This design was run with a modified .lib file in place of the original IHP SG13G2 PDK's. Gate delays, capacitances and power were changed (see the excerpt below), so these are not the results of the original IHP SG13G2. The PDK's .lef, .gds and wire RC files are unchanged.

File: src/rtl/pm_capture_ctrl_if.sv
// Output stream between the post-mortem capture controller and the NPI write
// master. One word moves on every cycle where m_valid and m_ready are both 1.
//   m_valid : word valid (master)
//   m_ready : write master accepts word (slave)
//   m_data  : sample word (master)
//   m_addr  : ring address of the word (master)
//   m_last  : final word of the current burst (master)
interface pm_capture_ctrl_if #(
  parameter int DATA_W = 32
);
  logic              m_valid;
  logic              m_ready;
  logic [DATA_W-1:0] m_data;
  logic [31:0]       m_addr;
  logic              m_last;

  modport master (output m_valid, m_data, m_addr, m_last, input m_ready);
  modport slave  (input m_valid, m_data, m_addr, m_last, output m_ready);
endinterface

File: src/rtl/pm_capture_ctrl.sv
// Post-mortem capture controller. Each trig seen while armed becomes an
// {ring_addr, sample_data} entry in an internal FIFO. The FIFO drains to the
// NPI write master as fixed-length bursts. A stop (rising npi_stop or falling
// npi_enable) flushes whatever is left as one shorter burst, latches the stop
// address and freezes until usr_rst.
//
// Ports:
//   clk, reset              : system clock, async active-low reset
//   trig, ring_addr,
//   sample_data             : sample strobe with its address and data word
//   npi_enable, npi_stop    : capture enable / stop from the timing generator
//   usr_rst                 : user re-arm / abort pulse
//   stream                  : valid/ready output words (master side)
//   pm_frozen, pm_stop_addr : freeze flag and ring address latched at stop
//   overflow, drop_cnt      : sticky drop flag, saturating drop counter
//   state_out               : current FSM state
//
// state  | meaning
// IDLE   | waiting for npi_enable
// ARMED  | capturing samples, emitting full bursts
// FLUSH  | capture stopped, draining remaining words
// FROZEN | buffer stable, waiting for usr_rst
module pm_capture_ctrl #(
  parameter int DATA_W     = 32,
  parameter int BURST_LEN  = 16,
  parameter int FIFO_DEPTH = 32
) (
  input  logic                clk,
  input  logic                reset,
  input  logic                trig,
  input  logic                npi_enable,
  input  logic                npi_stop,
  input  logic [31:0]         ring_addr,
  input  logic [DATA_W-1:0]   sample_data,
  input  logic                usr_rst,
  pm_capture_ctrl_if.master   stream,
  output logic                pm_frozen,
  output logic [31:0]         pm_stop_addr,
  output logic                overflow,
  output logic [15:0]         drop_cnt,
  output logic [1:0]          state_out
);

  localparam int AW = $clog2(FIFO_DEPTH);
  localparam int CW = AW + 1;
  localparam int RW = $clog2(BURST_LEN);
  localparam int EW = DATA_W + 32;

  typedef enum logic [1:0] {
    IDLE   = 2'd0,
    ARMED  = 2'd1,
    FLUSH  = 2'd2,
    FROZEN = 2'd3
  } state_t;

  state_t            state;
  logic              stop_q;
  logic              en_q;
  logic [EW-1:0]     mem [FIFO_DEPTH];
  logic [AW-1:0]     wr_ptr;
  logic [AW-1:0]     rd_ptr;
  logic [CW-1:0]     count;
  logic              valid_q;
  logic              last_q;
  logic [DATA_W-1:0] data_q;
  logic [31:0]       addr_q;
  logic [RW-1:0]     rem;

  logic          xfer;
  logic [CW-1:0] avail;
  logic          start_ok;
  logic          start;
  logic          advance;
  logic          load;
  logic          arm_trig;
  logic          full;
  logic          push;
  logic          drop;
  logic [CW-1:0] burst_len;
  logic [EW-1:0] head;
  logic          leave_armed;

  // The presented word stays counted in the FIFO until it is accepted, so
  // the output register never adds capacity beyond FIFO_DEPTH. The next word
  // is read one slot past rd_ptr when the current one is leaving this cycle.
  assign xfer        = valid_q & stream.m_ready;
  assign avail       = count - CW'(xfer);
  assign start_ok    = ((state == ARMED) && (avail >= CW'(BURST_LEN))) ||
                       ((state == FLUSH) && (avail != '0));
  assign start       = !usr_rst && (!valid_q || (xfer && last_q)) && start_ok;
  assign advance     = !usr_rst && xfer && !last_q;
  assign load        = start || advance;
  assign arm_trig    = (state == ARMED) && trig && !usr_rst;
  assign full        = (count == CW'(FIFO_DEPTH));
  assign push        = arm_trig && (!full || xfer);
  assign drop        = arm_trig && full && !xfer;
  assign burst_len   = (avail >= CW'(BURST_LEN)) ? CW'(BURST_LEN) : avail;
  assign head        = mem[rd_ptr + AW'(xfer)];
  assign leave_armed = (state == ARMED) &&
                       ((npi_stop && !stop_q) || (en_q && !npi_enable));

  always_ff @(posedge clk) begin
    if (push) mem[wr_ptr] <= {ring_addr, sample_data};
  end

  always_ff @(posedge clk or negedge reset) begin
    if (!reset) begin
      wr_ptr   <= '0;
      rd_ptr   <= '0;
      count    <= '0;
      valid_q  <= 1'b0;
      last_q   <= 1'b0;
      data_q   <= '0;
      addr_q   <= '0;
      rem      <= '0;
      overflow <= 1'b0;
      drop_cnt <= '0;
    end else if (usr_rst) begin
      wr_ptr   <= '0;
      rd_ptr   <= '0;
      count    <= '0;
      valid_q  <= 1'b0;
      last_q   <= 1'b0;
      rem      <= '0;
      overflow <= 1'b0;
      drop_cnt <= '0;
    end else begin
      if (push) wr_ptr <= wr_ptr + AW'(1);
      if (xfer) rd_ptr <= rd_ptr + AW'(1);
      count <= count + CW'(push) - CW'(xfer);
      if (load) begin
        valid_q <= 1'b1;
        data_q  <= head[DATA_W-1:0];
        addr_q  <= head[EW-1:DATA_W];
        // rem counts words of this burst still behind the presented one
        if (start) begin
          rem    <= RW'(burst_len - CW'(1));
          last_q <= (burst_len == CW'(1));
        end else begin
          rem    <= rem - RW'(1);
          last_q <= (rem == RW'(1));
        end
      end else if (xfer) begin
        valid_q <= 1'b0;
        last_q  <= 1'b0;
      end
      if (drop) begin
        overflow <= 1'b1;
        if (drop_cnt != 16'hFFFF) drop_cnt <= drop_cnt + 16'd1;
      end
    end
  end

  always_ff @(posedge clk or negedge reset) begin
    if (!reset) begin
      state        <= IDLE;
      stop_q       <= 1'b0;
      en_q         <= 1'b0;
      pm_stop_addr <= '0;
    end else begin
      stop_q <= npi_stop;
      en_q   <= npi_enable;
      if (usr_rst) begin
        state <= IDLE;
      end else begin
        case (state)
          IDLE:   if (npi_enable) state <= ARMED;
          ARMED:  if (leave_armed) begin
                    state        <= FLUSH;
                    pm_stop_addr <= ring_addr;
                  end
          FLUSH:  if ((count == '0) && !valid_q) state <= FROZEN;
          FROZEN: state <= FROZEN;
          default: state <= IDLE;
        endcase
      end
    end
  end

  assign stream.m_valid = valid_q;
  assign stream.m_data  = data_q;
  assign stream.m_addr  = addr_q;
  assign stream.m_last  = last_q;
  assign pm_frozen      = (state == FROZEN);
  assign state_out      = state;

endmodule

File: src/flat_wrapper.sv
// flat-port wrapper written by rule: the top's interface ports become plain ports
module pm_capture_ctrl_flat 
#(
  parameter int DATA_W     = 32,
  parameter int BURST_LEN  = 16,
  parameter int FIFO_DEPTH = 32
)
  (clk, reset, trig, npi_enable, npi_stop, ring_addr, sample_data, usr_rst, pm_frozen, pm_stop_addr, overflow, drop_cnt, state_out, stream_m_valid, stream_m_data, stream_m_addr, stream_m_last, stream_m_ready);
  pm_capture_ctrl_if #(.DATA_W(DATA_W)) stream_i ();
  input  logic clk;
  input  logic reset;
  input  logic trig;
  input  logic npi_enable;
  input  logic npi_stop;
  input  logic [31:0] ring_addr;
  input  logic [DATA_W-1:0] sample_data;
  input  logic usr_rst;
  output logic pm_frozen;
  output logic [31:0] pm_stop_addr;
  output logic overflow;
  output logic [15:0] drop_cnt;
  output logic [1:0] state_out;
  output wire logic [$bits(stream_i.m_valid)-1:0] stream_m_valid;
  output wire logic [$bits(stream_i.m_data)-1:0] stream_m_data;
  output wire logic [$bits(stream_i.m_addr)-1:0] stream_m_addr;
  output wire logic [$bits(stream_i.m_last)-1:0] stream_m_last;
  input wire logic [$bits(stream_i.m_ready)-1:0] stream_m_ready;
  assign stream_m_valid = stream_i.m_valid;
  assign stream_m_data = stream_i.m_data;
  assign stream_m_addr = stream_i.m_addr;
  assign stream_m_last = stream_i.m_last;
  assign stream_i.m_ready = stream_m_ready;
  pm_capture_ctrl #(.DATA_W(DATA_W), .BURST_LEN(BURST_LEN), .FIFO_DEPTH(FIFO_DEPTH)) u_core (.clk(clk), .reset(reset), .trig(trig), .npi_enable(npi_enable), .npi_stop(npi_stop), .ring_addr(ring_addr), .sample_data(sample_data), .usr_rst(usr_rst), .stream(stream_i), .pm_frozen(pm_frozen), .pm_stop_addr(pm_stop_addr), .overflow(overflow), .drop_cnt(drop_cnt), .state_out(state_out));
endmodule
File: config.mk
export PLATFORM = ihp-sg13g2
export DESIGN_NAME = pm_capture_ctrl_flat
export DESIGN_NICKNAME = d
export VERILOG_FILES = /design/src/rtl/pm_capture_ctrl_if.sv /design/src/rtl/pm_capture_ctrl.sv /design/src/flat_wrapper.sv
export SDC_FILE = /design/constraint.sdc
export NUM_CORES = 2
export LEC_CHECK = 0
export BUFFER_PORTS_ARGS = -buffer_cell sg13g2_buf_4
export CORE_ASPECT_RATIO = 1.5
export CORE_MARGIN = 20
export CORE_UTILIZATION = 55
export DETAILED_ROUTE_END_ITERATION = 7
export HOLD_SLACK_MARGIN = 0.08
export LIB_FILES = /design/modified/sg13g2_stdcell_typ_1p20V_25C.lib
export PLACE_DENSITY = 0.82
export SLEW_MARGIN = 20
export SYNTH_ARGS = -nofsm -noshare
export SYNTH_HDL_FRONTEND = slang
export SYNTH_SLANG_ARGS = --single-unit
File: constraint.sdc
create_clock -name clk -period 1.9 [get_ports clk]
set_clock_uncertainty 0.2 [all_clocks]
set_input_delay 0.285 -clock clk [delete_from_list [all_inputs] [get_ports clk]]
set_output_delay 0.285 -clock clk [all_outputs]
set_load 0.01 [all_outputs]
File: ihp-sg13g2_excerpts/config.mk
# Excerpt of ihp-sg13g2/config.mk
# A value set with ?= is a default, which the design's own settings replace.
export DONT_USE_CELLS += \
sg13g2_lgcp_1 \
sg13g2_sighold \
sg13g2_slgcp_1 \
sg13g2_dfrbp_2
export IO_PLACER_V ?= Metal2
export IO_PLACER_H ?= Metal3
export MIN_ROUTING_LAYER    ?= Metal2
export MAX_ROUTING_LAYER    ?= Metal5
File: ihp-sg13g2_excerpts/tech.lef
# Excerpt of ihp-sg13g2/lef/sg13g2_tech.lef
LAYER Metal1
  TYPE ROUTING ;
  DIRECTION HORIZONTAL ;
  PITCH 0.42 ;
  WIDTH 0.16 ;
END Metal1
LAYER Metal2
  TYPE ROUTING ;
  DIRECTION VERTICAL ;
  PITCH 0.48 ;
  WIDTH 0.20 ;
END Metal2
LAYER Metal3
  TYPE ROUTING ;
  DIRECTION HORIZONTAL ;
  PITCH 0.42 ;
  WIDTH 0.20 ;
END Metal3
LAYER Metal4
  TYPE ROUTING ;
  DIRECTION VERTICAL ;
  PITCH 0.48 ;
  WIDTH 0.20 ;
END Metal4
LAYER Metal5
  TYPE ROUTING ;
  DIRECTION HORIZONTAL ;
  PITCH 0.42 ;
  WIDTH 0.20 ;
END Metal5
# Excerpt of ihp-sg13g2/lef/sg13g2_stdcell.lef
SITE CoreSite
  CLASS CORE ;
  SIZE 0.48 BY 3.78 ;
END CoreSite
File: ihp-sg13g2_excerpts/setRC.tcl
# Excerpt of ihp-sg13g2/setRC.tcl
# Resistance in kohm and capacitance in pF, per um of wire. Final timing uses extracted values instead.
set_layer_rc -layer Metal2 -resistance 2.53519E-03 -capacitance 1.69121E-04
set_layer_rc -layer Metal3 -resistance 1.54329E-03 -capacitance 1.82832E-04
set_layer_rc -layer Metal4 -resistance 6.31424E-04 -capacitance 1.66454E-04
set_layer_rc -layer Metal5 -resistance 6.84051E-04 -capacitance 8.57431E-05
set_wire_rc -signal -resistance 2.07259E-03 -capacitance 1.73072E-04
set_wire_rc -clock -resistance 2.48603E-03 -capacitance 1.44812E-04
File: ihp-sg13g2_excerpts/modified/cells.lib
/* Modified .lib (not the original IHP SG13G2 values) */
/* Excerpt of the modified library that the flow read. Cells: for some kinds of gate, the type with
   the most instances after synthesis. It also covers part of the worst setup path after layout.
   Delay tables are given for some arcs of that path, cut to the rows and columns near its slews and
   loads. Where several tables fit an arc's edges, the slowest sets its delay; tables that set no
   delay on this path are left out. The other tables are samples, cut to their first index points.
   Other cells, attributes and tables are omitted. */
/* /design/modified/sg13g2_stdcell_typ_1p20V_25C.lib (modified) */
library (sg13g2_stdcell_typ_1p20V_25C) {
  delay_model : table_lookup;
  capacitive_load_unit (1,pf);
  leakage_power_unit : "1pW";
  time_unit : "1ns";
  voltage_unit : "1V";
  input_threshold_pct_fall : 50;
  input_threshold_pct_rise : 50;
  nom_voltage : 1.2;
  output_threshold_pct_fall : 50;
  output_threshold_pct_rise : 50;
  slew_lower_threshold_pct_fall : 20;
  slew_lower_threshold_pct_rise : 20;
  slew_upper_threshold_pct_fall : 80;
  slew_upper_threshold_pct_rise : 80;
  power_lut_template (POWER_7x7ds1) {
    variable_1 : input_transition_time;
    variable_2 : total_output_net_capacitance;
  }
  lu_table_template (TIMING_DELAY_7x7ds1) {
    variable_1 : input_net_transition;
    variable_2 : total_output_net_capacitance;
  }
  power_lut_template (passive_POWER_7x1ds1) {
    variable_1 : input_transition_time;
  }
  cell (sg13g2_a21o_1) {
    area : 12.7008;
    pin (X) {
      direction : "output";
      function : "((A1*A2)+B1)";
      timing () {
        related_pin : "B1";
        timing_sense : positive_unate;
        timing_type : combinational;
        when : "(A1 * !A2)";
        cell_fall (TIMING_DELAY_7x7ds1) {
          index_1 ("0.0966, 0.174");
          index_2 ("0.001, 0.0234");
          values ( \
            "0.131129, 0.200662", \
            "0.156389, 0.227548" \
          );
        }
      }
    }
    pin (A1) {
      direction : "input";
      capacitance : 0.00250017;
    }
    pin (A2) {
      direction : "input";
      capacitance : 0.00258275;
    }
    pin (B1) {
      direction : "input";
      capacitance : 0.0024211;
    }
  }
  cell (sg13g2_a21oi_1) {
    area : 9.072;
    cell_leakage_power : 140.807;
    pin (Y) {
      direction : "output";
      function : "!((A1*A2)+B1)";
    }
    pin (A1) {
      direction : "input";
      capacitance : 0.00277281;
    }
    pin (A2) {
      direction : "input";
      capacitance : 0.00280553;
    }
    pin (B1) {
      direction : "input";
      capacitance : 0.00264803;
    }
  }
  cell (sg13g2_and2_1) {
    area : 9.072;
    cell_leakage_power : 158.251;
    pin (X) {
      direction : "output";
      function : "(A*B)";
    }
    pin (A) {
      direction : "input";
      capacitance : 0.00300022;
    }
    pin (B) {
      direction : "input";
      capacitance : 0.00299262;
    }
  }
  cell (sg13g2_and4_2) {
    area : 16.3296;
    pin (X) {
      direction : "output";
      function : "(A*B*C*D)";
      timing () {
        related_pin : "D";
        timing_sense : positive_unate;
        timing_type : combinational;
        cell_rise (TIMING_DELAY_7x7ds1) {
          index_1 ("0.0186, 0.0966, 0.174");
          index_2 ("0.001, 0.0468, 0.078");
          values ( \
            "0.204948, 0.325668, 0.383619", \
            "0.239852, 0.361027, 0.419362", \
            "0.266341, 0.388492, 0.446626" \
          );
        }
      }
    }
    pin (A) {
      direction : "input";
      capacitance : 0.00280093;
    }
    pin (B) {
      direction : "input";
      capacitance : 0.00294124;
    }
    pin (C) {
      direction : "input";
      capacitance : 0.00293866;
    }
    pin (D) {
      direction : "input";
      capacitance : 0.00294658;
    }
  }
  cell (sg13g2_buf_1) {
    area : 7.2576;
    cell_leakage_power : 208.499;
    pin (X) {
      direction : "output";
      function : "A";
    }
    pin (A) {
      direction : "input";
      capacitance : 0.00224076;
    }
  }
  cell (sg13g2_buf_4) {
    area : 14.5152;
    pin (X) {
      direction : "output";
      function : "A";
      timing () {
        related_pin : "A";
        timing_sense : positive_unate;
        timing_type : combinational;
        cell_fall (TIMING_DELAY_7x7ds1) {
          index_1 ("0.0966, 0.174");
          index_2 ("0.001, 0.0936");
          values ( \
            "0.0928559, 0.153501", \
            "0.115808, 0.178394" \
          );
        }
      }
    }
    pin (A) {
      direction : "input";
      capacitance : 0.00366513;
    }
  }
  cell (sg13g2_dfrbpq_1) {
    area : 48.9888;
    cell_leakage_power : 689.197;
    pin (Q) {
      direction : "output";
      function : "IQ";
    }
    pin (CLK) {
      direction : "input";
      capacitance : 0.00329592;
      internal_power () {
        rise_power (passive_POWER_7x1ds1) {
          index_1 ("0.0186, 0.0966, 0.174");
          values ( \
            "0.0114887, 0.0110869, 0.0111144" \
          );
        }
      }
    }
    pin (D) {
      direction : "input";
      capacitance : 0.00168935;
    }
    pin (RESET_B) {
      direction : "input";
      capacitance : 0.00605313;
    }
    ff (IQ,IQN) {
      clear : "RESET_B'";
      clocked_on : "CLK";
      next_state : "D";
    }
  }
  cell (sg13g2_dfrbpq_2) {
    area : 50.8032;
    pin (Q) {
      direction : "output";
      function : "IQ";
      timing () {
        related_pin : "CLK";
        timing_sense : non_unate;
        timing_type : rising_edge;
        cell_rise (TIMING_DELAY_7x7ds1) {
          index_1 ("0.0186, 0.0966");
          index_2 ("0.001, 0.0468, 0.078");
          values ( \
            "0.144032, 0.205751, 0.243211", \
            "0.176324, 0.238035, 0.275467" \
          );
        }
      }
    }
    pin (CLK) {
      direction : "input";
      capacitance : 0.00330708;
    }
    pin (D) {
      direction : "input";
      capacitance : 0.0016937;
    }
    pin (RESET_B) {
      direction : "input";
      capacitance : 0.00610556;
    }
    ff (IQ,IQN) {
      clear : "RESET_B'";
      clocked_on : "CLK";
      next_state : "D";
    }
  }
  cell (sg13g2_inv_1) {
    area : 5.4432;
    cell_leakage_power : 72.4537;
    pin (Y) {
      direction : "output";
      function : "!(A)";
      timing () {
        related_pin : "A";
        timing_sense : negative_unate;
        timing_type : combinational;
        cell_rise (TIMING_DELAY_7x7ds1) {
          index_1 ("0.0186, 0.0966");
          index_2 ("0.001, 0.0234");
          values ( \
            "0.0146009, 0.0602768", \
            "0.0282817, 0.0904391" \
          );
        }
      }
    }
    pin (A) {
      direction : "input";
      capacitance : 0.00335492;
    }
  }
  cell (sg13g2_mux2_1) {
    area : 18.144;
    cell_leakage_power : 514.849;
    pin (X) {
      direction : "output";
      function : "(!S*A0)+(S*A1)";
      timing () {
        related_pin : "A0";
        timing_sense : positive_unate;
        timing_type : combinational;
        cell_rise (TIMING_DELAY_7x7ds1) {
          index_1 ("0.0186, 0.0966, 0.174");
          index_2 ("0.001, 0.0234, 0.039");
          values ( \
            "0.0505456, 0.0957274, 0.124127", \
            "0.0732667, 0.118661, 0.147123", \
            "0.0887282, 0.134694, 0.163247" \
          );
        }
      }
      internal_power () {
        related_pin : "S";
        rise_power (POWER_7x7ds1) {
          index_1 ("0.0186, 0.0966, 0.174");
          index_2 ("0.001, 0.0234");
          values ( \
            "0.00771525, 0.00803876", \
            "0.00763762, 0.00794472", \
            "0.0076111, 0.00785802" \
          );
        }
      }
    }
    pin (A0) {
      direction : "input";
      capacitance : 0.00236347;
    }
    pin (A1) {
      direction : "input";
      capacitance : 0.00245192;
    }
    pin (S) {
      direction : "input";
      capacitance : 0.00429276;
    }
  }
  cell (sg13g2_nand2_1) {
    area : 7.2576;
    cell_leakage_power : 93.4324;
    pin (Y) {
      direction : "output";
      function : "!(A*B)";
      internal_power () {
        related_pin : "B";
        rise_power (POWER_7x7ds1) {
          index_1 ("0.0186, 0.0966");
          index_2 ("0.001, 0.0234, 0.039");
          values ( \
            "0.00138107, 0.00148553, 0.00146805", \
            "0.00127306, 0.00138915, 0.00139283" \
          );
        }
      }
    }
    pin (A) {
      direction : "input";
      capacitance : 0.00297251;
    }
    pin (B) {
      direction : "input";
      capacitance : 0.00306746;
    }
  }
  cell (sg13g2_nand3_1) {
    area : 9.072;
    pin (Y) {
      direction : "output";
      function : "!(A*B*C)";
      timing () {
        related_pin : "B";
        timing_sense : negative_unate;
        timing_type : combinational;
        cell_fall (TIMING_DELAY_7x7ds1) {
          index_1 ("0.0186, 0.0966");
          index_2 ("0.001, 0.0234, 0.039");
          values ( \
            "0.0554474, 0.196189, 0.29291", \
            "0.0824729, 0.231988, 0.329196" \
          );
        }
      }
    }
    pin (A) {
      direction : "input";
      capacitance : 0.00296616;
    }
    pin (B) {
      direction : "input";
      capacitance : 0.00309977;
    }
    pin (C) {
      direction : "input";
      capacitance : 0.00306855;
    }
  }
  cell (sg13g2_nor2_1) {
    area : 7.2576;
    cell_leakage_power : 101.167;
    pin (Y) {
      direction : "output";
      function : "!(A+B)";
      timing () {
        related_pin : "A";
        timing_sense : negative_unate;
        timing_type : combinational;
        cell_rise (TIMING_DELAY_7x7ds1) {
          index_1 ("0.0186, 0.0966");
          index_2 ("0.001, 0.0234, 0.039");
          values ( \
            "0.0415284, 0.171188, 0.260069", \
            "0.0649545, 0.202, 0.29118" \
          );
        }
      }
    }
    pin (A) {
      direction : "input";
      capacitance : 0.00258458;
    }
    pin (B) {
      direction : "input";
      capacitance : 0.0024812;
    }
  }
  cell (sg13g2_o21ai_1) {
    area : 9.072;
    cell_leakage_power : 177.296;
    pin (Y) {
      direction : "output";
      function : "!((A1+A2)*B1)";
      timing () {
        related_pin : "A1";
        timing_sense : negative_unate;
        timing_type : combinational;
        cell_rise (TIMING_DELAY_7x7ds1) {
          index_1 ("0.0186, 0.0966");
          index_2 ("0.001, 0.0234");
          values ( \
            "0.0668415, 0.223627", \
            "0.0953483, 0.256032" \
          );
        }
      }
    }
    pin (A1) {
      direction : "input";
      capacitance : 0.00262981;
    }
    pin (A2) {
      direction : "input";
      capacitance : 0.00260567;
    }
    pin (B1) {
      direction : "input";
      capacitance : 0.00250351;
    }
  }
  cell (sg13g2_or3_1) {
    area : 12.7008;
    cell_leakage_power : 165.815;
    pin (X) {
      direction : "output";
      function : "(A+B+C)";
      timing () {
        related_pin : "A";
        timing_sense : positive_unate;
        timing_type : combinational;
        cell_rise (TIMING_DELAY_7x7ds1) {
          index_1 ("0.0186, 0.0966, 0.174");
          index_2 ("0.001, 0.0234");
          values ( \
            "0.0497084, 0.101792", \
            "0.0811903, 0.133577", \
            "0.102594, 0.155822" \
          );
        }
      }
    }
    pin (A) {
      direction : "input";
      capacitance : 0.00267206;
    }
    pin (B) {
      direction : "input";
      capacitance : 0.00260346;
    }
    pin (C) {
      direction : "input";
      capacitance : 0.00247517;
    }
  }
  cell (sg13g2_tiehi) {
    area : 7.2576;
    cell_leakage_power : 66.1954;
    pin (L_HI) {
      direction : "output";
      function : "1";
    }
  }
  cell (sg13g2_xnor2_1) {
    area : 14.5152;
    cell_leakage_power : 436.278;
    pin (Y) {
      direction : "output";
      function : "!(A^B)";
      timing () {
        related_pin : "A";
        timing_sense : non_unate;
        timing_type : combinational;
        cell_rise (TIMING_DELAY_7x7ds1) {
          index_1 ("0.0186, 0.0966");
          index_2 ("0.001, 0.0234");
          values ( \
            "0.0630995, 0.216241", \
            "0.0950478, 0.253556" \
          );
        }
      }
    }
    pin (A) {
      direction : "input";
      capacitance : 0.0053407;
    }
    pin (B) {
      direction : "input";
      capacitance : 0.00483389;
    }
  }
}
(results with the modified .lib)
# Word-level counts from Yosys, hierarchy flattened

Memories as Yosys holds them, arrays and structs flattened. A register that Yosys moved wholly into a read port is not among the register bits.
Index checks and enable logic that the tools add are counted.

Register bits after elaboration: 75
Bits in writable memories: 2048
Input port bits: 71
Output and inout port bits: 118
Word-level logic and storage cells: 104
Memories kept: 1

Add/sub/neg operators: 9
Order comparisons: 1
Equal/unequal tests: 10
Mux-type cells: 27
Bitwise operators: 2
Reductions and logical operators: 42

Memory list:

| name       | words | width | rd ports | clocked after Yosys merged registers in | wr ports | RTL line              | text |
|---|---|---|---|---|---|---|---|
| u_core.mem | 32    | 64    | 1        | 1                                       | 1        | pm_capture_ctrl.sv:59 | `logic [EW-1:0] mem [FIFO_DEPTH];` |

Operators by type and width:

| operator              | count |
|---|---|
| $mux 16               | 3 |
| $mux 5                | 4 |
| $add 16x1->16 const B | 1 |
| $logic_and 1x1->1     | 16 |
| $ne 16x16->1 const B  | 1 |
| $mux 4                | 3 |
| $mux 6                | 2 |
| $sub 6x1->6           | 2 |
| $add 5x1->5 const B   | 2 |
| $mux 1                | 10 |
| $reduce_bool 2->1     | 5 |
| $logic_not 1->1       | 8 |
| $mux 2                | 4 |
| $pmux 2 s4            | 1 |
| $sub 4x1->4 const B   | 2 |
| $add 6x1->6           | 1 |
| $eq 6x1->1 const B    | 1 |
| $eq 6x6->1 const B    | 1 |
| $ge 6x5->1 const B    | 1 |
| $logic_not 6->1       | 1 |
| $ne 3x3->1 const B    | 2 |
| $reduce_and 3->1      | 2 |
| $reduce_bool 6->1     | 1 |
| $add 5x1->5           | 1 |
| 10 further kinds      | 16 |

# Longest topological paths before layout

Word-level depth: 9
Gate-level depth with buffers: 15
Mapped depth without buffers: 8

# Worst setup path before layout

OpenSTA, ideal clock, no wires.

Kind: in2reg
Start: input stream_m_ready
End: register u_core.addr_q[6] (netlist: u_core.stream.m_addr[6])
Library setup time: 0.103 ns
Arrival: 1.575 ns
Path slack: 0.022 ns
Cell stages on the path: 12
Path buffers: 6
Cells stage by stage: buf_8 > and4_1 > buf_4 > xnor2_1 > buf_2 > buf_8 > buf_8 > buf_4 > mux4_1 > a221oi_1 > a221oi_1 > a21o_1

Longest elaborated chain between the ends: 8

RTL lines:

| what                                            | RTL line                                     | text |
|---|---|---|
| start: declaration                              | flat_wrapper.sv:27                           | `input wire logic [$bits(stream_i.m_ready)-1:0] stream_m_ready;` |
| $and 1x1->1 (*)                                 | pm_capture_ctrl.sv:86                        | `assign xfer = valid_q & stream.m_ready;` |
| $sub 6x1->6                                     | pm_capture_ctrl.sv:87                        | `assign avail = count - CW'(xfer);` |
| $ge 6x5->1 or $reduce_bool 6->1 (tied branches) | pm_capture_ctrl.sv:88, pm_capture_ctrl.sv:89 |  |
| $logic_and 1x1->1, on equally long branches     | pm_capture_ctrl.sv:88, pm_capture_ctrl.sv:89 |  |
| $logic_or 1x1->1                                | pm_capture_ctrl.sv:88                        | `assign start_ok = ((state == ARMED) && (avail >= CW'(BURST_LEN))) \|\|` |
| $logic_and 1x1->1                               | pm_capture_ctrl.sv:90                        | `assign start = !usr_rst && (!valid_q \|\| (xfer && last_q)) && start_ok;` |
| $logic_or 1x1->1                                | pm_capture_ctrl.sv:92                        | `assign load = start \|\| advance;` |
| $reduce_and 2->1 (no line)                      | n/a                                          |  |
| end signal: assignment                          | pm_capture_ctrl.sv:134                       | `addr_q <= head[EW-1:DATA_W];` |
| end: declaration                                | pm_capture_ctrl.sv:66                        | `logic [31:0] addr_q;` |

Mark *: on every way between the ends. The rest lies on a longest branch, timed or not.
A chain may end at the register's enable or synchronous reset.

# Worst setup path after layout

Start: register u_core.rd_ptr[0]
End: register u_core.addr_q[6] (netlist: u_core.stream.m_addr[6])

Longest elaborated chain between the ends: 1

RTL lines:

| what                     | RTL line               | text |
|---|---|---|
| start: declaration       | pm_capture_ctrl.sv:61  | `logic [AW-1:0] rd_ptr;` |
| start signal: assignment | pm_capture_ctrl.sv:129 | `if (xfer) rd_ptr <= rd_ptr + AW'(1);` |
| $add 5x1->5              | pm_capture_ctrl.sv:98  | `assign head = mem[rd_ptr + AW'(xfer)];` |

Every way passes these cells.

# The excerpt's cells in the synthesized netlist

Instances and area:

| cell                          | count | area (µm²) |
|---|---|---|
| mux2_1                        | 2333  | 42330.0 |
| dfrbpq_1                      | 2187  | 107138.5 |
| nand2_1                       | 439   | 3186.1 |
| buf_1                         | 342   | 2482.1 |
| o21ai_1                       | 315   | 2857.7 |
| nor2_1                        | 269   | 1952.3 |
| buf_4                         | 244   | 3541.7 |
| nand3_1                       | 209   | 1896.0 |
| a21oi_1                       | 205   | 1859.8 |
| inv_1                         | 52    | 283.0 |
| and2_1                        | 44    | 399.2 |
| a21o_1                        | 41    | 520.7 |
| xnor2_1                       | 22    | 319.3 |
| or3_1                         | 13    | 165.1 |
| tiehi                         | 1     | 7.3 |
| types not in the excerpt (27) | 1250  | 23237.5 |
| all cells                     | 7966  | 192176.3 |

# Slew, load and delay along the final worst setup path

Extracted parasitics: loads include the wires, and delays are computed at the effective capacitance, not at the whole load.

Kind: reg2reg
Launch clock arrival: 0.4119 ns

Arc by arc:

| cell     | arc    | transitions | wire delay to the input (ns) | slew at the input (ns) | fanout | output load (pF) | cell delay (ns) |
|---|---|---|---|---|---|---|---|
| dfrbpq_2 | CLK->Q | rise->rise  | 0.0000                       | 0.0300                 | 5      | 0.0470           | 0.2093 |
| and4_2   | D->X   | rise->rise  | 0.0026                       | 0.0881                 | 1      | 0.0121           | 0.2654 |
| buf_8    | A->X   | rise->rise  | 0.0002                       | 0.0708                 | 5      | 0.0616           | 0.0968 |
| buf_8    | A->X   | rise->rise  | 0.0026                       | 0.0414                 | 1      | 0.0153           | 0.0674 |
| nand3_1  | B->Y   | rise->fall  | 0.0003                       | 0.0205                 | 1      | 0.0094           | 0.1091 |
| buf_4    | A->X   | fall->fall  | 0.0001                       | 0.1185                 | 2      | 0.0349           | 0.1214 |
| buf_1    | A->X   | fall->fall  | 0.0001                       | 0.0397                 | 1      | 0.0043           | 0.0649 |
| and2_2   | A->X   | fall->fall  | 0.0000                       | 0.0222                 | 2      | 0.0379           | 0.1497 |
| buf_8    | A->X   | fall->fall  | 0.0004                       | 0.0888                 | 1      | 0.0185           | 0.0955 |
| buf_16   | A->X   | fall->fall  | 0.0002                       | 0.0229                 | 5      | 0.0568           | 0.0694 |
| buf_16   | A->X   | fall->fall  | 0.0017                       | 0.0243                 | 7      | 0.1649           | 0.0817 |
| a21oi_1  | B1->Y  | fall->rise  | 0.0124                       | 0.0504                 | 1      | 0.0217           | 0.1943 |
| nand4_1  | B->Y   | rise->fall  | 0.0007                       | 0.2156                 | 1      | 0.0221           | 0.3264 |
| nand4_1  | C->Y   | fall->rise  | 0.0008                       | 0.2940                 | 1      | 0.0139           | 0.1771 |
| a221oi_1 | A1->Y  | rise->fall  | 0.0004                       | 0.1311                 | 1      | 0.0122           | 0.1651 |
| a21o_1   | B1->X  | fall->fall  | 0.0003                       | 0.1640                 | 1      | 0.0088           | 0.1779 |

Arrival: 2.8064 ns
Required time: 2.0059 ns
Path slack: -0.8005 ns

(results with the modified .lib)
==> results by stage <==
STA:
- After layout, the worst setup slack is -0.801 ns.
- The final count of hold timing violations came to 0.
- Of the available clock period, the critical path in the final layout requires 1.42.
- The number of max-slew violations in the final report was 0.
- The sum of negative setup slack is -965.27 ns.
- For the pin with the worst max-slew slack, the measured transition is around 0.63 ns.
- In this run the tightest slew margin relative to its limit is 0.747.
- Based on the critical path, the design can be clocked at up to 370 MHz.
- The number of max-fanout violations in the final report is 0.
- Setup repair after global routing could not meet its margin everywhere.
- The final setup violation count is 2144.
- The final critical-path required period is 2.70 ns.

Routing:
- For this block, the via count after detailed routing is 115000.
- In the routed design, unresolved DRC markers number 0.
- In this run the remaining antenna-violating nets after routing total 0.
- The detail-routed via count per cell is 8.28.
- The number of optimization iterations in the first detailed-route pass is 6.
- For this block, the initial DRC count from the detailed router was just over 20000.
- The total detailed-routing wirelength is ~890 mm.
- The post-detailed-route wirelength per cell is ~64 um.

Finish:
- The relative area change from synthesis to final layout is 50.4%.
- The library cell used most frequently in the layout, excluding fill and tap cells, is sg13g2_mux2_1.
- In the final layout, the share of cells above drive strength 1 is 0.155.
- At the end of the flow, the number of nets in the layout was 13900.
- The library cells used most frequently in the layout, excluding fill and tap cells, are sg13g2_mux2_1 (2323), sg13g2_dlygate4sd3_1 (2197), sg13g2_dfrbpq_1 (2184).

Logic synthesis:
- After synthesis, the netlist uses 42 different library cells.
- The top cell type's share of synthesized area is 0.558.
- For this run, the leading register cell type out of synthesis is sg13g2_dfrbpq_1.
- The flip-flop and latch count after synthesis is 2187.
- The synthesized area per cell is around 24 um2.
- For this run, the number of Yosys warnings is 1.
- In the synthesized netlist, the number of instances is 7966.
- The portion of the post-synthesis area used by sequential elements is 0.558.
- The simple-gate area share of the yosys netlist is 0.0603.
- The dominant combinational cell family by area after synthesis is multiplexers.
- The share of the synthesized area in compound gates (AO/OA/AOI/OAI) is 0.0418.
- The multiplexer fraction of the synthesized cell area is 0.275.
- Of the total synthesized cell area, the portion taken by XOR and XNOR cells is 0.00242.
- By area the synthesized netlist is led by sg13g2_dfrbpq_1 (56%), sg13g2_mux2_1 (22%), sg13g2_mux4_1 (5.5%).
- sg13g2_dfrbpq_1 takes more of the synthesized area than any other cell.
- The area of the mapped netlist is approximately 190000 um2.

Clocking:
- The tree is rooted in a sg13g2_buf_16.
- The number of sinks driven by the clock tree is 2187.
- The clock-pin slew on the worst setup and hold paths is 0.03 ns.
- The longest clock path from root to sink contains 4 buffers.
- In this run the number of H-tree levels came out at 6.
- The TritonCTS clock tree is done.
- Clock latency on the worst-skew pair, taken at its later pin, is between 0.4 and 0.5 ns.
- The number of clock buffers added by TritonCTS is about 350.

Placement:
- The pre-CTS setup slack is -0.655 ns.
- The half-perimeter wire length after placement is 374 mm.
- The congestion estimate from routability-driven global placement came to 0.526.
- The number of buffers inserted by port buffering is 188.

Global route:
- Entering global routing, the biggest net connects 9 pins.
- The Metal3 capacity usage during global routing is 0.329.
- For this run, global-route usage on Metal4 was measured as 0.108.
- The remaining global-route overflow is 0.
- The number of antenna violations at the first check in global routing is 3.
- The global-route wire length before repair is 1040 mm.
- In the global route stage, Metal2 resource usage came out at 0.536.
- The number of global-route vias before repair is a little over 100k.
- The most used routing layer in global routing is Metal2.
- The aggregate global-route resource usage is 0.237.

Job:
- The tool flagged a number of max-cap violations equal to 0.

Die:
- Measured along the x axis, the die boundary spans 523 um.
- The initial cell density of the core is 0.555.
- The number of tap cells added at floorplan is 0.
- The I/O pin count is 189.
- From bottom edge to top edge, the die measures 764 um.
- The standard cell core area is ~350000 um2.
- The number of standard-cell rows in the floorplan is 190.
- The floorplan step defined a die boundary enclosing around 400000 um2.

Setup path:
- The endpoint class of the critical path is a register.
- Of all nets on the critical path, the largest fanout is 7.
- The arrival time at the worst endpoint is roughly 2.8 ns.
- The required arrival time at the worst endpoint is roughly 2 ns.
- The setup path with the least slack is of type reg2reg.
- The startpoint class of the critical path is a register.

Worst hold path:
- The class of the tightest hold or removal check is reg2reg.

Status:
- The checks that failed: setup timing.
- The flow ran to the end, but the final reports show violations.

Power:
- Across the VDD grid, the largest voltage drop is 0.0118 V.
- The static leakage power is roughly 11000 nW.
- Power spread over the standard cell area amounts to approximately 450 nW/um2.
[cell families after synthesis]
family / count (synthesis)
mux: 2610
other cells: 1
flops: 2187
simple gates: 1370
buf+inv: 980
xor+xnor: 32
compound gates: 786
[critical path, stage by stage (launching register included)]
cell and delay (ns):
sg13g2_dfrbpq_2 0.21, sg13g2_and4_2 0.27, sg13g2_buf_8 0.10, sg13g2_buf_8 0.07, sg13g2_nand3_1 0.11, sg13g2_buf_4 0.12
sg13g2_buf_1 0.06, sg13g2_and2_2 0.15, sg13g2_buf_8 0.10, sg13g2_buf_16 0.07, sg13g2_buf_16 0.08, sg13g2_a21oi_1 0.19
sg13g2_nand4_1 0.33, sg13g2_nand4_1 0.18, sg13g2_a221oi_1 0.17, sg13g2_a21o_1 0.18
[power breakdown]
part | switching, mW | internal, mW
clock network | 18.8 | 33.6
logic | 4.47 | 3.71
registers | 1.09 | 67.0
[Yosys cell counts (9+ instances only)]
| library cell | number |
|---|---|
| sg13g2_nor3_1 | 132 |
| sg13g2_xnor2_1 | 22 |
| sg13g2_nand2_2 | 9 |
| sg13g2_inv_1 | 52 |
| sg13g2_nand2_1 | 439 |
| sg13g2_nor2_1 | 269 |
| sg13g2_nand3_1 | 209 |
| sg13g2_buf_4 | 244 |
| sg13g2_mux4_1 | 277 |
| sg13g2_a21oi_1 | 205 |
| sg13g2_nand4_1 | 58 |
| sg13g2_mux2_1 | 2333 |
| sg13g2_nand2b_1 | 60 |
| sg13g2_or2_1 | 12 |
| sg13g2_nor2b_1 | 39 |
| sg13g2_a221oi_1 | 93 |
| sg13g2_or3_1 | 13 |
| sg13g2_nor4_1 | 38 |
| sg13g2_a22oi_1 | 131 |
| sg13g2_buf_2 | 161 |
| sg13g2_a21o_1 | 41 |
| sg13g2_buf_8 | 178 |
| sg13g2_and2_1 | 44 |
| sg13g2_buf_1 | 342 |
| sg13g2_xor2_1 | 10 |
| sg13g2_o21ai_1 | 315 |
| sg13g2_dfrbpq_1 | 2187 |
| sg13g2_and3_1 | 15 |
[path summary, 6_finish.rpt]
check	startpoint	to	slack [ns]	depth (start not counted)
min reg2reg	u_core.stream.m_addr[13]$_DFFE_PN0P_	u_core.stream.m_addr[13]$_DFFE_PN0P_	0.09	1
min in group asynchronous	reset	u_core.pm_stop_addr[3]$_DFFE_PN0P_	0.29	2
max reg2reg	u_core.rd_ptr[0]$_DFFE_PN0P_	u_core.stream.m_addr[6]$_DFFE_PN0P_	-0.80	15
max in group asynchronous	reset	u_core.stream.m_data[19]$_DFFE_PN0P_	0.60	4
min	u_core.stream.m_addr[13]$_DFFE_PN0P_	u_core.stream.m_addr[13]$_DFFE_PN0P_	0.09	1
max	u_core.rd_ptr[0]$_DFFE_PN0P_	u_core.stream.m_addr[6]$_DFFE_PN0P_	-0.80	15
[registers in the layout, summed over array words and instances (netlist names), 2 cells and up]
register / flops
u_core.mem: 2048
u_core.pm_stop_addr: 32
u_core.stream.m_addr: 32
u_core.stream.m_data: 32
u_core.drop_cnt: 16
u_core.count: 6
u_core.rd_ptr: 5
u_core.wr_ptr: 5
u_core.rem: 4
u_core.state_out: 2
[area by class of cell]
class / instances / area [um2]
fillers: 6992 / 57400
clock buffers: 394 / 17900
repair buffers: 4440 / 74500
flip-flops and latches: 2187 / 107000
tie cells: 2048 / 14900
diodes: 2 / 10.9
inverters: 53 / 298
multi-input cells: 4798 / 74400
[metal layers]
| metal | wire length (um) | vias up |
|---|---|---|
| Metal1 | - | 40500 |
| Metal2 | 333000 | 55900 |
| Metal3 | 327000 | 17400 |
| Metal4 | 213000 | 1428 |
| Metal5 | 12700 | - |
[metrics by stage]
step | utilization | hold slack (ns) | total power [mW] | instances | instance area [um2]
6_report | 0.834 | 0.0865 | 129 | 13900 | 289000
5_1_grt | 0.834 | 0.0573 | 129 | 13900 | 289000
4_1_cts | 0.819 | 0.0802 | 123 | 13800 | 284000
3_5_place_dp | 0.633 | 0.0379 | 73.1 | 11000 | 219000
3_3_place_gp | 0.633 | 0.0363 | 73.0 | 11000 | 219000
2_1_floorplan | - | 0.0294 | 70.5 | 10000 | 207000
[what timing repair did]
item,CTS,global route
pin swaps,240,249
hold buffers,2177,20
resized for setup,925,472
setup endpoints to repair,2099,2124
hold endpoints to repair,2121,41
setup buffers,178,153
(Power assumes the default switching activity.)
